<file path="src/rtl/mem_arb_pkg.sv">
// Shared encodings and default widths for the fetch/data memory arbiter.
package mem_arb_pkg;

    localparam int AW_DEF = 8;
    localparam int IW_DEF = 32;
    localparam int DW_DEF = 8;

    typedef enum logic [1:0] {
        IDLE  = 2'd0,
        ISSUE = 2'd1,
        WAIT  = 2'd2,
        ACK   = 2'd3
    } arb_state_t;

    typedef enum logic {
        GNT_IF = 1'b0,
        GNT_D  = 1'b1
    } gnt_t;

endpackage

</file>
<file path="src/rtl/mem_arbiter_if.sv">
// Requester handshakes plus the single-port memory bus, bundled for the arbiter.
// slave = arbiter side, master = core requesters and memory side.
interface mem_arbiter_if
    import mem_arb_pkg::*;
#(
    parameter int AW = AW_DEF,
    parameter int IW = IW_DEF,
    parameter int DW = DW_DEF
);
    logic          if_req;
    logic [AW-1:0] if_addr;
    logic [IW-1:0] if_rdata;
    logic          if_ack;

    logic          d_req;
    logic          d_we;
    logic [AW-1:0] d_addr;
    logic [DW-1:0] d_wdata;
    logic [DW-1:0] d_rdata;
    logic          d_ack;

    logic [AW-1:0] mem_addr;
    logic          mem_re;
    logic          mem_we;
    logic [DW-1:0] mem_wdata;
    logic [IW-1:0] mem_rdata;

    modport slave (
        input  if_req, if_addr, d_req, d_we, d_addr, d_wdata, mem_rdata,
        output if_rdata, if_ack, d_rdata, d_ack, mem_addr, mem_re, mem_we, mem_wdata
    );

    modport master (
        output if_req, if_addr, d_req, d_we, d_addr, d_wdata, mem_rdata,
        input  if_rdata, if_ack, d_rdata, d_ack, mem_addr, mem_re, mem_we, mem_wdata
    );

endinterface

</file>
<file path="src/rtl/mem_arb_pick.sv">
// Two-way grant selector. MEM_ARB_RR_EN selects round-robin on conflicts;
// otherwise data always beats instruction fetch.
module mem_arb_pick
    import mem_arb_pkg::*;
(
    input  logic i_if_req,
    input  logic i_d_req,
`ifdef MEM_ARB_RR_EN
    input  gnt_t i_last_gnt,
`endif
    output logic o_valid,
    output gnt_t o_gnt
);

    always_comb begin
        o_valid = i_if_req | i_d_req;
`ifdef MEM_ARB_RR_EN
        if (i_if_req && i_d_req) begin
            o_gnt = (i_last_gnt == GNT_IF) ? GNT_D : GNT_IF;
        end else begin
            o_gnt = i_d_req ? GNT_D : GNT_IF;
        end
`else
        o_gnt = i_d_req ? GNT_D : GNT_IF;
`endif
    end

endmodule

</file>
<file path="src/rtl/mem_arbiter.sv">
// Serialises instruction fetches and data loads/stores onto one memory port
// through IDLE/ISSUE/WAIT/ACK. Optional MEM_ARB_RR_EN enables round-robin.
//
// state | meaning
// IDLE  | sample requests, latch the winner
// ISSUE | drive one-cycle read or write strobe
// WAIT  | memory returns data; capture it on reads
// ACK   | one-cycle ack to the granted requester
module mem_arbiter
    import mem_arb_pkg::*;
#(
    parameter int AW = AW_DEF,
    parameter int IW = IW_DEF,
    parameter int DW = DW_DEF
)(
    input  logic           clk,
    input  logic           rst,
    mem_arbiter_if.slave   bus
);

    arb_state_t    r_state;
    arb_state_t    w_state_nxt;
    gnt_t          r_gnt;
    logic [AW-1:0] r_addr;
    logic          r_we;
    logic [DW-1:0] r_wdata;
    logic [IW-1:0] r_if_rdata;
    logic [DW-1:0] r_d_rdata;

    logic          w_valid;
    gnt_t          w_gnt;
    logic          w_mem_re;
    logic          w_mem_we;
    logic [DW-1:0] w_mem_wdata;
    logic          w_if_ack;
    logic          w_d_ack;

`ifdef MEM_ARB_RR_EN
    gnt_t          r_last_gnt;
`endif

    mem_arb_pick u_pick (
        .i_if_req   (bus.if_req),
        .i_d_req    (bus.d_req),
`ifdef MEM_ARB_RR_EN
        .i_last_gnt (r_last_gnt),
`endif
        .o_valid    (w_valid),
        .o_gnt      (w_gnt)
    );

    always_comb begin
        w_state_nxt = r_state;
        w_mem_re    = 1'b0;
        w_mem_we    = 1'b0;
        w_mem_wdata = '0;
        w_if_ack    = 1'b0;
        w_d_ack     = 1'b0;
        case (r_state)
            IDLE: begin
                if (w_valid) begin
                    w_state_nxt = ISSUE;
                end
            end
            ISSUE: begin
                w_mem_re    = ~r_we;
                w_mem_we    = r_we;
                w_mem_wdata = r_we ? r_wdata : '0;
                w_state_nxt = WAIT;
            end
            WAIT: begin
                w_state_nxt = ACK;
            end
            ACK: begin
                w_if_ack    = (r_gnt == GNT_IF);
                w_d_ack     = (r_gnt == GNT_D);
                w_state_nxt = IDLE;
            end
            default: begin
                w_state_nxt = IDLE;
            end
        endcase
    end

    always_ff @(posedge clk) begin
        if (rst) begin
            r_state    <= IDLE;
            r_gnt      <= GNT_IF;
            r_addr     <= '0;
            r_we       <= 1'b0;
            r_wdata    <= '0;
            r_if_rdata <= '0;
            r_d_rdata  <= '0;
        end else begin
            r_state <= w_state_nxt;
            if (r_state == IDLE && w_valid) begin
                r_gnt <= w_gnt;
                if (w_gnt == GNT_D) begin
                    r_addr  <= bus.d_addr;
                    r_we    <= bus.d_we;
                    r_wdata <= bus.d_wdata;
                end else begin
                    r_addr  <= bus.if_addr;
                    r_we    <= 1'b0;
                    r_wdata <= '0;
                end
            end
            // Stores leave both read-data registers untouched.
            if (r_state == WAIT && !r_we) begin
                if (r_gnt == GNT_D) begin
                    r_d_rdata <= bus.mem_rdata[DW-1:0];
                end else begin
                    r_if_rdata <= bus.mem_rdata;
                end
            end
        end
    end

`ifdef MEM_ARB_RR_EN
    always_ff @(posedge clk) begin
        if (rst) begin
            r_last_gnt <= GNT_IF;
        end else if (r_state == IDLE && w_valid) begin
            r_last_gnt <= w_gnt;
        end
    end
`endif

    assign bus.mem_addr  = r_addr;
    assign bus.mem_re    = w_mem_re;
    assign bus.mem_we    = w_mem_we;
    assign bus.mem_wdata = w_mem_wdata;
    assign bus.if_rdata  = r_if_rdata;
    assign bus.d_rdata   = r_d_rdata;
    assign bus.if_ack    = w_if_ack;
    assign bus.d_ack     = w_d_ack;

endmodule

</file>
<file path="src/flat_wrapper.sv">
// flat-port wrapper written by rule: the top's interface ports become plain ports
module mem_arbiter_flat import mem_arb_pkg::*;
#(
    parameter int AW = AW_DEF,
    parameter int IW = IW_DEF,
    parameter int DW = DW_DEF
)
  (clk, rst, bus_if_req, bus_if_addr, bus_d_req, bus_d_we, bus_d_addr, bus_d_wdata, bus_mem_rdata, bus_if_rdata, bus_if_ack, bus_d_rdata, bus_d_ack, bus_mem_addr, bus_mem_re, bus_mem_we, bus_mem_wdata);
  mem_arbiter_if #(.AW(AW), .IW(IW), .DW(DW)) bus_i ();
  input  logic clk;
  input  logic rst;
  input wire logic [$bits(bus_i.if_req)-1:0] bus_if_req;
  input wire logic [$bits(bus_i.if_addr)-1:0] bus_if_addr;
  input wire logic [$bits(bus_i.d_req)-1:0] bus_d_req;
  input wire logic [$bits(bus_i.d_we)-1:0] bus_d_we;
  input wire logic [$bits(bus_i.d_addr)-1:0] bus_d_addr;
  input wire logic [$bits(bus_i.d_wdata)-1:0] bus_d_wdata;
  input wire logic [$bits(bus_i.mem_rdata)-1:0] bus_mem_rdata;
  output wire logic [$bits(bus_i.if_rdata)-1:0] bus_if_rdata;
  output wire logic [$bits(bus_i.if_ack)-1:0] bus_if_ack;
  output wire logic [$bits(bus_i.d_rdata)-1:0] bus_d_rdata;
  output wire logic [$bits(bus_i.d_ack)-1:0] bus_d_ack;
  output wire logic [$bits(bus_i.mem_addr)-1:0] bus_mem_addr;
  output wire logic [$bits(bus_i.mem_re)-1:0] bus_mem_re;
  output wire logic [$bits(bus_i.mem_we)-1:0] bus_mem_we;
  output wire logic [$bits(bus_i.mem_wdata)-1:0] bus_mem_wdata;
  assign bus_i.if_req = bus_if_req;
  assign bus_i.if_addr = bus_if_addr;
  assign bus_i.d_req = bus_d_req;
  assign bus_i.d_we = bus_d_we;
  assign bus_i.d_addr = bus_d_addr;
  assign bus_i.d_wdata = bus_d_wdata;
  assign bus_i.mem_rdata = bus_mem_rdata;
  assign bus_if_rdata = bus_i.if_rdata;
  assign bus_if_ack = bus_i.if_ack;
  assign bus_d_rdata = bus_i.d_rdata;
  assign bus_d_ack = bus_i.d_ack;
  assign bus_mem_addr = bus_i.mem_addr;
  assign bus_mem_re = bus_i.mem_re;
  assign bus_mem_we = bus_i.mem_we;
  assign bus_mem_wdata = bus_i.mem_wdata;
  mem_arbiter #(.AW(AW), .IW(IW), .DW(DW)) u_core (.clk(clk), .rst(rst), .bus(bus_i));
endmodule
</file>
<file path="config.mk">
export PLATFORM = asap7
export DESIGN_NAME = mem_arbiter_flat
export DESIGN_NICKNAME = d
export VERILOG_FILES = /design/src/rtl/mem_arb_pkg.sv /design/src/rtl/mem_arbiter_if.sv /design/src/rtl/mem_arb_pick.sv /design/src/rtl/mem_arbiter.sv /design/src/flat_wrapper.sv
export SDC_FILE = /design/constraint.sdc
export NUM_CORES = 1
export LEC_CHECK = 0
export ABC_CLOCK_PERIOD_IN_PS = 310
export BUFFER_PORTS_ARGS = -buffer_cell BUFx2_ASAP7_75t_R
export CAP_MARGIN = 20
export CORE_MARGIN = 1
export CORE_UTILIZATION = 47
export CORNER = WC
export CTS_CLUSTER_DIAMETER = 40
export DETAILED_ROUTE_END_ITERATION = 8
export PLACE_DENSITY_LB_ADDON = 0.12
export SKIP_CTS_REPAIR_TIMING = 1
export SYNTH_ARGS = -nofsm -noshare
export SYNTH_HDL_FRONTEND = slang
export SYNTH_SLANG_ARGS = --single-unit
</file>
<file path="constraint.sdc">
# times in ps, capacitances in fF
create_clock -name clk -period 310 [get_ports clk]
set_input_delay 31 -clock clk [delete_from_list [all_inputs] [get_ports clk]]
set_output_delay 31 -clock clk [all_outputs]
set_load 5 [all_outputs]
</file>
==> impl_metrics.ini, run 1 <==
[status]
outcome = finished with violations
failed_checks = setup timing

[timing]
worstMarginPinSlew_ps = 103
hold_ws_ps = 8.25
setup_tns_ps = -3468
fin_skew_ps = 8.69
drv_slew = 0
setup_slack_ps = -100
timing.fmax_ghz = 2.44
rsz0062_at_grt = yes
fin_crit_ps = 410
relSlewSlack_pct = 67.9
setup_viol = 69
finalHoldViolations = 0
period_share_pct = 132

[yosys]
syn_area_um2 = 45.9
ys_top_cells_by_area = DFFHQNx1 38%, BUFx6f 15%, OA211x2 12%, OR4x1 8.9%, INVx1 6.8%
synthDistinctLibCells = 21
yosysTopAreaCellShare_pct = 38.1
seq_area_frac_synth_pct = 38.1
syn_avg_cell_area_um2 = 0.133
synth_seq_cells = 60
yosysWarningCount = 1
syn-num-nets = 407
synth_top_area_cell = DFFHQNx1
synth_cells = 346

[power_and_ir_drop]
vdd_drop_max_uv = 4270
p_leak_nw = 774
powerDensity_mw_per_mm2 = 9620

[global_route]
overflow = 0
grt_use_total_pct = 7.79
grt_pass1_wl_mm = 1.41
grt_max_degree = 41
first_global_vias = 3282

[critical_path]
critPathCaptureType = output pin
worst-path-max-fanout = 9
cp.required_ps = 279
critPathKind = register to output pin
worstSetupStartpointType = register
crit_arrival_ps = 379

[detailed_routing]
first_iter_violations = 68
via_per_inst = 6.16
drt-m2-wl_um = 348
wl_per_cell_um = 1.68
antenna_left = 0
wl_m3_um = 420
vias = 3419
drc = 0
wl_m4_um = 100
wirelength_um = 933
firstDrtPassIters = 3

[clock_tree]
clk_pin_slew_ps = 55
htree_levels = 3
clock_latency_ps = 94
clock_sinks = 60
cts.path.max_buffers = 2
cts_buffers = 9
root_buffer = BUFx2
tritoncts = built

[die]
core_area_um2 = 95.5
fp.dieW_um = 11.9
dieArea_um2 = 141
start_util_pct = 48.0
fp-row-count = 36
die_h_um = 11.9
pin_count = 121

[cells_and_area]
n_fill_cell = 539
antenna_cells = 0
area_growth_pct = 24.8
utilization_pct = 60.0
layout_common_cells = 163 x BUFx2, 69 x INVx1, 59 x DFFHQNx1
final_common_cell = BUFx2
layout-drive-gt1-share_pct = 56.9
design_area_um2 = 57.3
final_nets = 539
layout.cells.non_filler = 555

[placement]
dp.cells = 493
dpl.hpwl_um = 653
place_area_um2 = 50.7
portBuffers = 120
gp_congestion = 0.507

[flow_run]
max-cap-violations = 0

[hold_path]
hp-class = input pin to register
-- power by group --
part	switching [mW]	leakage, nW	total [mW]	internal, mW
combinational	0.0814	567	0.152	0.0699
sequential	0.00749	160	0.214	0.206
clock	0.0695	46.4	0.185	0.116
total	0.158	774	0.551	0.392
-- Yosys cell counts (all sizes together) --
| cell type | n |
|---|---|
| XOR2 | 1 |
| OR3 | 3 |
| BUF | 69 |
| OR4 | 40 |
| AND3 | 2 |
| AND4 | 2 |
| NAND3 | 1 |
| OAI22 | 9 |
| INV | 71 |
| NAND2 | 9 |
| DFFHQN | 60 |
| AOI211 | 9 |
| OA211 | 49 |
| NOR2 | 10 |
| AND2 | 10 |
| OA21 | 1 |
-- worst max-delay path, cell delays in order (launching register included) --
cell and delay (ps):
DFFHQNx1 105, BUFx3 40, OR3x1 48, BUFx6f 36
NOR2x1 17, BUFx3 37
-- cell type report --
type / count / area, um^2 / share of cell area, %
tap: 72 / 2.10 / 3.67
multi-input combinational: 146 / 16.6 / 28.9
timing repair buffer: 190 / 15.5 / 27.1
clock inverter: 2 / 0.146 / 0.255
sequential: 60 / 17.5 / 30.6
clock buffer: 14 / 2.29 / 4.00
inverter: 71 / 3.13 / 5.47
-- state kept, by name, summed over array words and instances, names as in the netlist --
signal and cells:
u_core.bus.if_rdata 32, u_core.bus.mem_addr 8, u_core.r_wdata 8, u_core.r_we 1
u_core.r_state 2, u_core.bus.d_rdata 8, u_core.r_gnt 1
-- cell families (layout without fill, tap and decap cells) --
group                  Yosys count  in the layout  share of synthesized area [%]
AND/OR/NAND/NOR                 77             77                           16.8
XOR/XNOR                         1              1                          0.349
buffers and inverters          140            277                           25.8
AO/OA/AOI/OAI                   68             68                           19.0
flip-flops                      60             60                           38.1
-- worst paths after layout --
path,from,to,slack [ps],cells after the start
max,u_core.r_state[0]$_SDFFE_PP0P_,bus_mem_wdata[3],-100,5
min reg2reg,u_core.bus.mem_addr[1]$_SDFFE_PP0P_,u_core.bus.mem_addr[1]$_SDFFE_PP0P_,84,1
max reg2reg,u_core.r_state[0]$_SDFFE_PP0P_,u_core.bus.if_rdata[12]$_SDFFE_PP0P_,-59,7
min,bus_mem_rdata[5],u_core.bus.d_rdata[5]$_SDFFE_PP0P_,8,3
-- metal layers --
metal	GRT usage [%]	vias up	share of wire (%)
M1	-	1390	-
M2	16.4	1748	37
M3	14.6	203	45
M4	4.16	78	11
M5	3.32	0	6.9
M6	0	0	0
M7	0	-	0
-- metrics by stage --
step | total power [mW] | setup WS, ps
finish | 0.551 | -100
global route | 0.567 | -121
detailed placement | 0.359 | -1.65
global placement | 0.359 | 0.295
CTS | 0.539 | -113
floorplan | 0.351 | -13.2
(Power assumes the default switching activity.)
==> run 2, diff against run 1 <==
Settings changed: ABC_AREA set to 1, PLACE_DENSITY set to 0.78, PLACE_DENSITY_LB_ADDON 0.12 to not set, SKIP_LAST_GASP set to 1.
==> impl_metrics.ini, run 2 <==
[timing]
finalHoldViolations = 0
worstMarginPinSlew_ps = 224
fin_crit_ps = 373
hold_ws_ps = 4.44
relSlewSlack_pct = 29.9
rsz0062_at_grt = yes
timing.fmax_ghz = 2.68
setup_viol = 70
fin_skew_ps = 7.63
setup_slack_ps = -63.5
drv_slew = 0
period_share_pct = 120

[yosys]
synth_seq_cells = 60
synth_top_area_cell = DFFHQNx1
seq_area_frac_synth_pct = 36.2
synthDistinctLibCells = 20
synth_most_common_cell = INVx1
synth_cells = 373
syn-num-nets = 434
ys_top_cells_by_area = DFFHQNx1 36%, NAND3x1 14%, OAI21x1 14%, AOI21x1 12%, INVx1 6.3%
syn_avg_cell_area_um2 = 0.129
yosysTopAreaCellShare_pct = 36.2
synth-main-ff-cell = DFFHQNx1
syn_area_um2 = 48.3
synth_commonest_cells = 69 x INVx1, 60 x DFFHQNx1, 56 x OAI21x1
yosysWarningCount = 1
postSynth.asyncResetShare_pct = 0

[die]
die_h_um = 12.1
dieArea_um2 = 147
pin_count = 121
start_util_pct = 47.9
fp.dieW_um = 12.1
fp-row-count = 37
core_area_um2 = 101

[cells_and_area]
area_growth_pct = 44.5
antenna_cells = 0
utilization_pct = 69.1
multi_input_area_um2 = 25.2
layout_common_cells = 228 x BUFx2, 68 x INVx1, 59 x DFFHQNx1
largest_register_ffs = 32
layout-drive-gt1-share_pct = 48.8
layout.cells.non_filler = 685
final_nets = 667
final_common_cell = BUFx2
ff_latch_area_um2 = 17.5
n_fill_cell = 470

[detailed_routing]
wl_per_cell_um = 1.54
firstDrtPassIters = 4
drc = 0
wirelength_mm = 1.06
first_iter_violations = 88
vias = 3940
antenna_left = 0
via_per_inst = 5.75

[placement]
dpl.hpwl_um = 702
portBuffers = 120
gp_congestion = 0.518
dp.cells = 562
post-place-ws_ps = -19.5

[clock_tree]
tritoncts = built
cts.path.max_buffers = 2
root_buffer = BUFx2
htree_levels = 3
clock_latency_ps = 91
clock_sinks = 60
clk_pin_slew_ps = 46
cts_buffers = 9

[critical_path]
slowest_stage = DFFHQNx1
r2r_cells = 6
crit_path_max_incr_delay_ps = 106
critPathCaptureType = output pin
crit_arrival_ps = 342
worstSetupStartpointType = register
crit_chain = INVx2 > AND3x4 > AND2x2 > BUFx3
worst-path-max-fanout = 9
cp.required_ps = 279
critPathKind = register to output pin

[power_and_ir_drop]
powerDensity_mw_per_mm2 = 6870
fin_total_pwr_mw = 0.479
p_leak_nw = 881
vdd_drop_max_uv = 3100

[status]
outcome = finished with violations
failed_checks = setup timing

[hold_path]
hp-class = input pin to register
holdPathStages = 4

[global_route]
first_global_vias = 3408
grt_pass1_wl_mm = 1.52
grt_max_degree = 34
overflow = 0
grt_use_total_pct = 7.81

[flow_run]
max-cap-violations = 0
## run 2: power breakdown
part / total (mW) / switching [mW] / internal, mW
registers: 0.201 / 0.00450 / 0.196
clock network: 0.128 / 0.0644 / 0.0634
logic: 0.151 / 0.0873 / 0.0625
total: 0.479 / 0.156 / 0.322
## run 2: kinds of logic (layout without fill, tap and decap cells)
family,after synthesis,after routing,synth area share [%]
and+or+nand+nor,104,104,25.9
AOI/OAI and AO/OA,107,107,25.9
DFF,60,60,36.2
buffers and inverters,102,340,12.0
## run 2: per-stage QoR
stage	TNS, ps	area [um^2]
after detailed placement	-394	59.2
after global routing	-3137	69.8
final	-2296	69.8
after CTS	-2107	60.8
after global placement	-159	59.2
after floorplan	0	48.3
## run 2: critical path: cells and delay by family, from the launching register on
family | cells | cell delay [ps]
buffers and inverters | 2 | 57
flip-flops | 1 | 106
AND/OR/NAND/NOR | 2 | 86
## run 2: cell type report
type,count,share of cell area (%)
multi-input cells,211,36.1
inverters,73,4.74
clock inverters,2,0.209
flip-flops and latches,60,25.1
clock buffers,14,2.09
repair buffers,251,28.6
well taps,74,3.09
## run 2: path summary, 6_finish.rpt
check	slack, ps	end	from
worst max-delay path	-63	bus_mem_wdata[3]	u_core.r_state[0]$_SDFFE_PP0P_
worst min-delay path	4	u_core.bus.d_rdata[7]$_SDFFE_PP0P_	bus_mem_rdata[7]
worst max register to register	-40	u_core.bus.if_rdata[24]$_SDFFE_PP0P_	u_core.r_we$_SDFFE_PP0P_
worst min register to register	92	u_core.bus.if_rdata[26]$_SDFFE_PP0P_	u_core.bus.if_rdata[26]$_SDFFE_PP0P_
## run 2: per-layer routing
layer / global-route usage (%) / vias up / routed length, um
M3: 14.4 / 214 / 507
M1: - / 1638 / -
M4: 4.00 / 62 / 110
M6: 0 / 0 / 0
M7: 0 / - / 0
M5: 3.39 / 0 / 46
M2: 16.9 / 2026 / 393
==> run 3, diff against run 2 <==
Settings changed: CAP_MARGIN 20 to 5, SYNTH_HIERARCHICAL set to 1, SYNTH_MINIMUM_KEEP_SIZE set to 0.
==> impl_metrics.ini, run 3 <==
[status]
outcome = finished with violations
failed_checks = setup timing

[placement]
dpl.hpwl_um = 736
portBuffers = 120
post-place-ws_ps = -4.95
gp_congestion = 0.524
dp.cells = 561
place_area_um2 = 58.9

[timing]
period_share_pct = 118
relSlewSlack_pct = 38.2
worstMarginPinSlew_ps = 198
timing.fmax_ghz = 2.72
finalHoldViolations = 0
fin_crit_ps = 367
drv_slew = 0
fin_skew_ps = 8.40
rsz0062_at_grt = yes
setup_slack_ps = -57.3
setup_viol = 51

[cells_and_area]
area_growth_pct = 47.4
final_common_cell = BUFx2
layout.cells.non_filler = 687
antenna_cells = 0
layout_common_cells = 220 x BUFx2, 64 x INVx1, 59 x DFFHQNx1
final_nets = 669
layout-drive-gt1-share_pct = 51.1
n_fill_cell = 493
design_area_um2 = 71.5
largest_register_ffs = 32

[die]
start_util_pct = 48.1
core_area_um2 = 101
die_h_um = 12.2
dieArea_um2 = 148
pin_count = 121
fp-row-count = 37
fp.dieW_um = 12.2

[global_route]
grt_use_total_pct = 8.04
grt_pass1_wl_mm = 1.55
overflow = 0
grt_max_degree = 46
first_global_vias = 3568

[yosys]
ys_top_cells_by_area = DFFHQNx1 36%, AOI21x1 14%, NAND3x1 14%, OAI21x1 12%, INVx1 6.0%
postSynth.asyncResetShare_pct = 0
synth_top_area_cell = DFFHQNx1
synth_commonest_cells = 66 x INVx1, 60 x DFFHQNx1, 58 x AOI21x1
synth_comb_area_leader = compound AO/OA/AOI/OAI gates
synthDistinctLibCells = 16
seq_area_frac_synth_pct = 36.1
syn-num-nets = 436
synthSimpleGateAreaFrac_pct = 23.6
synth_most_common_cell = INVx1
synth_cells = 375
synth_xor_area_share_pct = 0
yosysTopAreaCellShare_pct = 36.1
yosysWarningCount = 34
synth-compound-area-share_pct = 27.6
synth-main-ff-cell = DFFHQNx1
synth_seq_cells = 60
syn_avg_cell_area_um2 = 0.129
synth-adder-area-share_pct = 0
syn_area_um2 = 48.5

[detailed_routing]
wl_m4_um = 95
wirelength_mm = 1.15
drc = 0
vias = 4025
firstDrtPassIters = 4
wl_per_cell_um = 1.67
via_per_inst = 5.86
antenna_left = 0
drt-m2-wl_um = 411
first_iter_violations = 85
wl_m3_um = 593

[clock_tree]
clk_pin_slew_ps = 47
tritoncts = built
htree_levels = 3
clock_latency_ps = 92
cts.path.max_buffers = 2
clock_sinks = 60
cts_buffers = 9
root_buffer = BUFx2

[power_and_ir_drop]
vdd_drop_max_uv = 2610
powerDensity_mw_per_mm2 = 6470
fin_total_pwr_mw = 0.462
p_leak_nw = 950

[critical_path]
crit_arrival_ps = 336
cp.required_ps = 279
critPathCaptureType = output pin
critPathKind = register to output pin
worstSetupStartpointType = register
cp-startpoint = u_core/r_state[0]$_SDFFE_PP0P_
worst-path-max-fanout = 4
timing.rr.start = u_core/r_state[1]$_SDFFE_PP0P_

[hold_path]
hp-class = input pin to register
worstHoldStart = bus_mem_rdata[0]

[flow_run]
max-cap-violations = 0
run 3: path summary, 6_finish.rpt:
kind | endpoint | slack [ps] | cells past startpoint
setup / recovery | bus_mem_wdata[2] | -57 | 4
hold / removal | u_core/bus.if_rdata[0]$_SDFFE_PP0P_ | 7 | 4
setup reg to reg | u_core/bus.d_rdata[1]$_SDFFE_PP0P_ | -17 | 8
hold reg to reg | u_core/bus.d_rdata[3]$_SDFFE_PP0P_ | 93 | 3
run 3: per-stage QoR:
| stage | utilization (%) | TNS [ps] | hold slack, ps |
|---|---|---|---|
| 2_1_floorplan | - | 0 | 48.4 |
| 3_3_place_gp | 58.3 | 0 | 64.2 |
| 3_5_place_dp | 58.3 | -37.9 | 65.4 |
| 4_1_cts | 59.6 | -1444 | -44.2 |
| 5_1_grt | 70.8 | -1391 | 0.720 |
| 6_report | 70.8 | -888 | 6.78 |
run 3: layer usage:
metal  vias up  GRT usage (%)  part of all wire, %
M1        1653              -                    -
M2        2099           16.5                   36
M3         208           15.5                   52
M4          65           4.27                  8.3
M5           0           3.42                  4.0
M6           0              0                    0
M7           -              0                    0
run 3: cells by family (layout without fill, tap and decap cells):
group | after synthesis | after routing
compound gates | 116 | 116
buf+inv | 103 | 340
flops | 60 | 60
simple gates | 96 | 97
run 3: worst max-delay path: stages (launching register included):
cell      delay [ps]
DFFHQNx1         100
INVx2             28
AND3x4            50
AND2x2            34
BUFx4f            31
run 3: power by group:
part | internal, mW | switching [mW] | leakage [nW]
Sequential | 0.196 | 0.00342 | 159
Combinational | 0.0673 | 0.0893 | 774
Clock | 0.0425 | 0.0632 | 17.1
run 3: layout make-up:
type | count | area, um^2 | share of cell area, %
clock buffer | 15 | 1.18 | 1.65
sequential | 60 | 17.5 | 24.5
tap | 74 | 2.16 | 3.02
clock inverter | 1 | 0.0729 | 0.102
timing repair buffer | 252 | 21.5 | 30.1
multi-input combinational | 213 | 25.7 | 36.0
inverter | 72 | 3.34 | 4.67
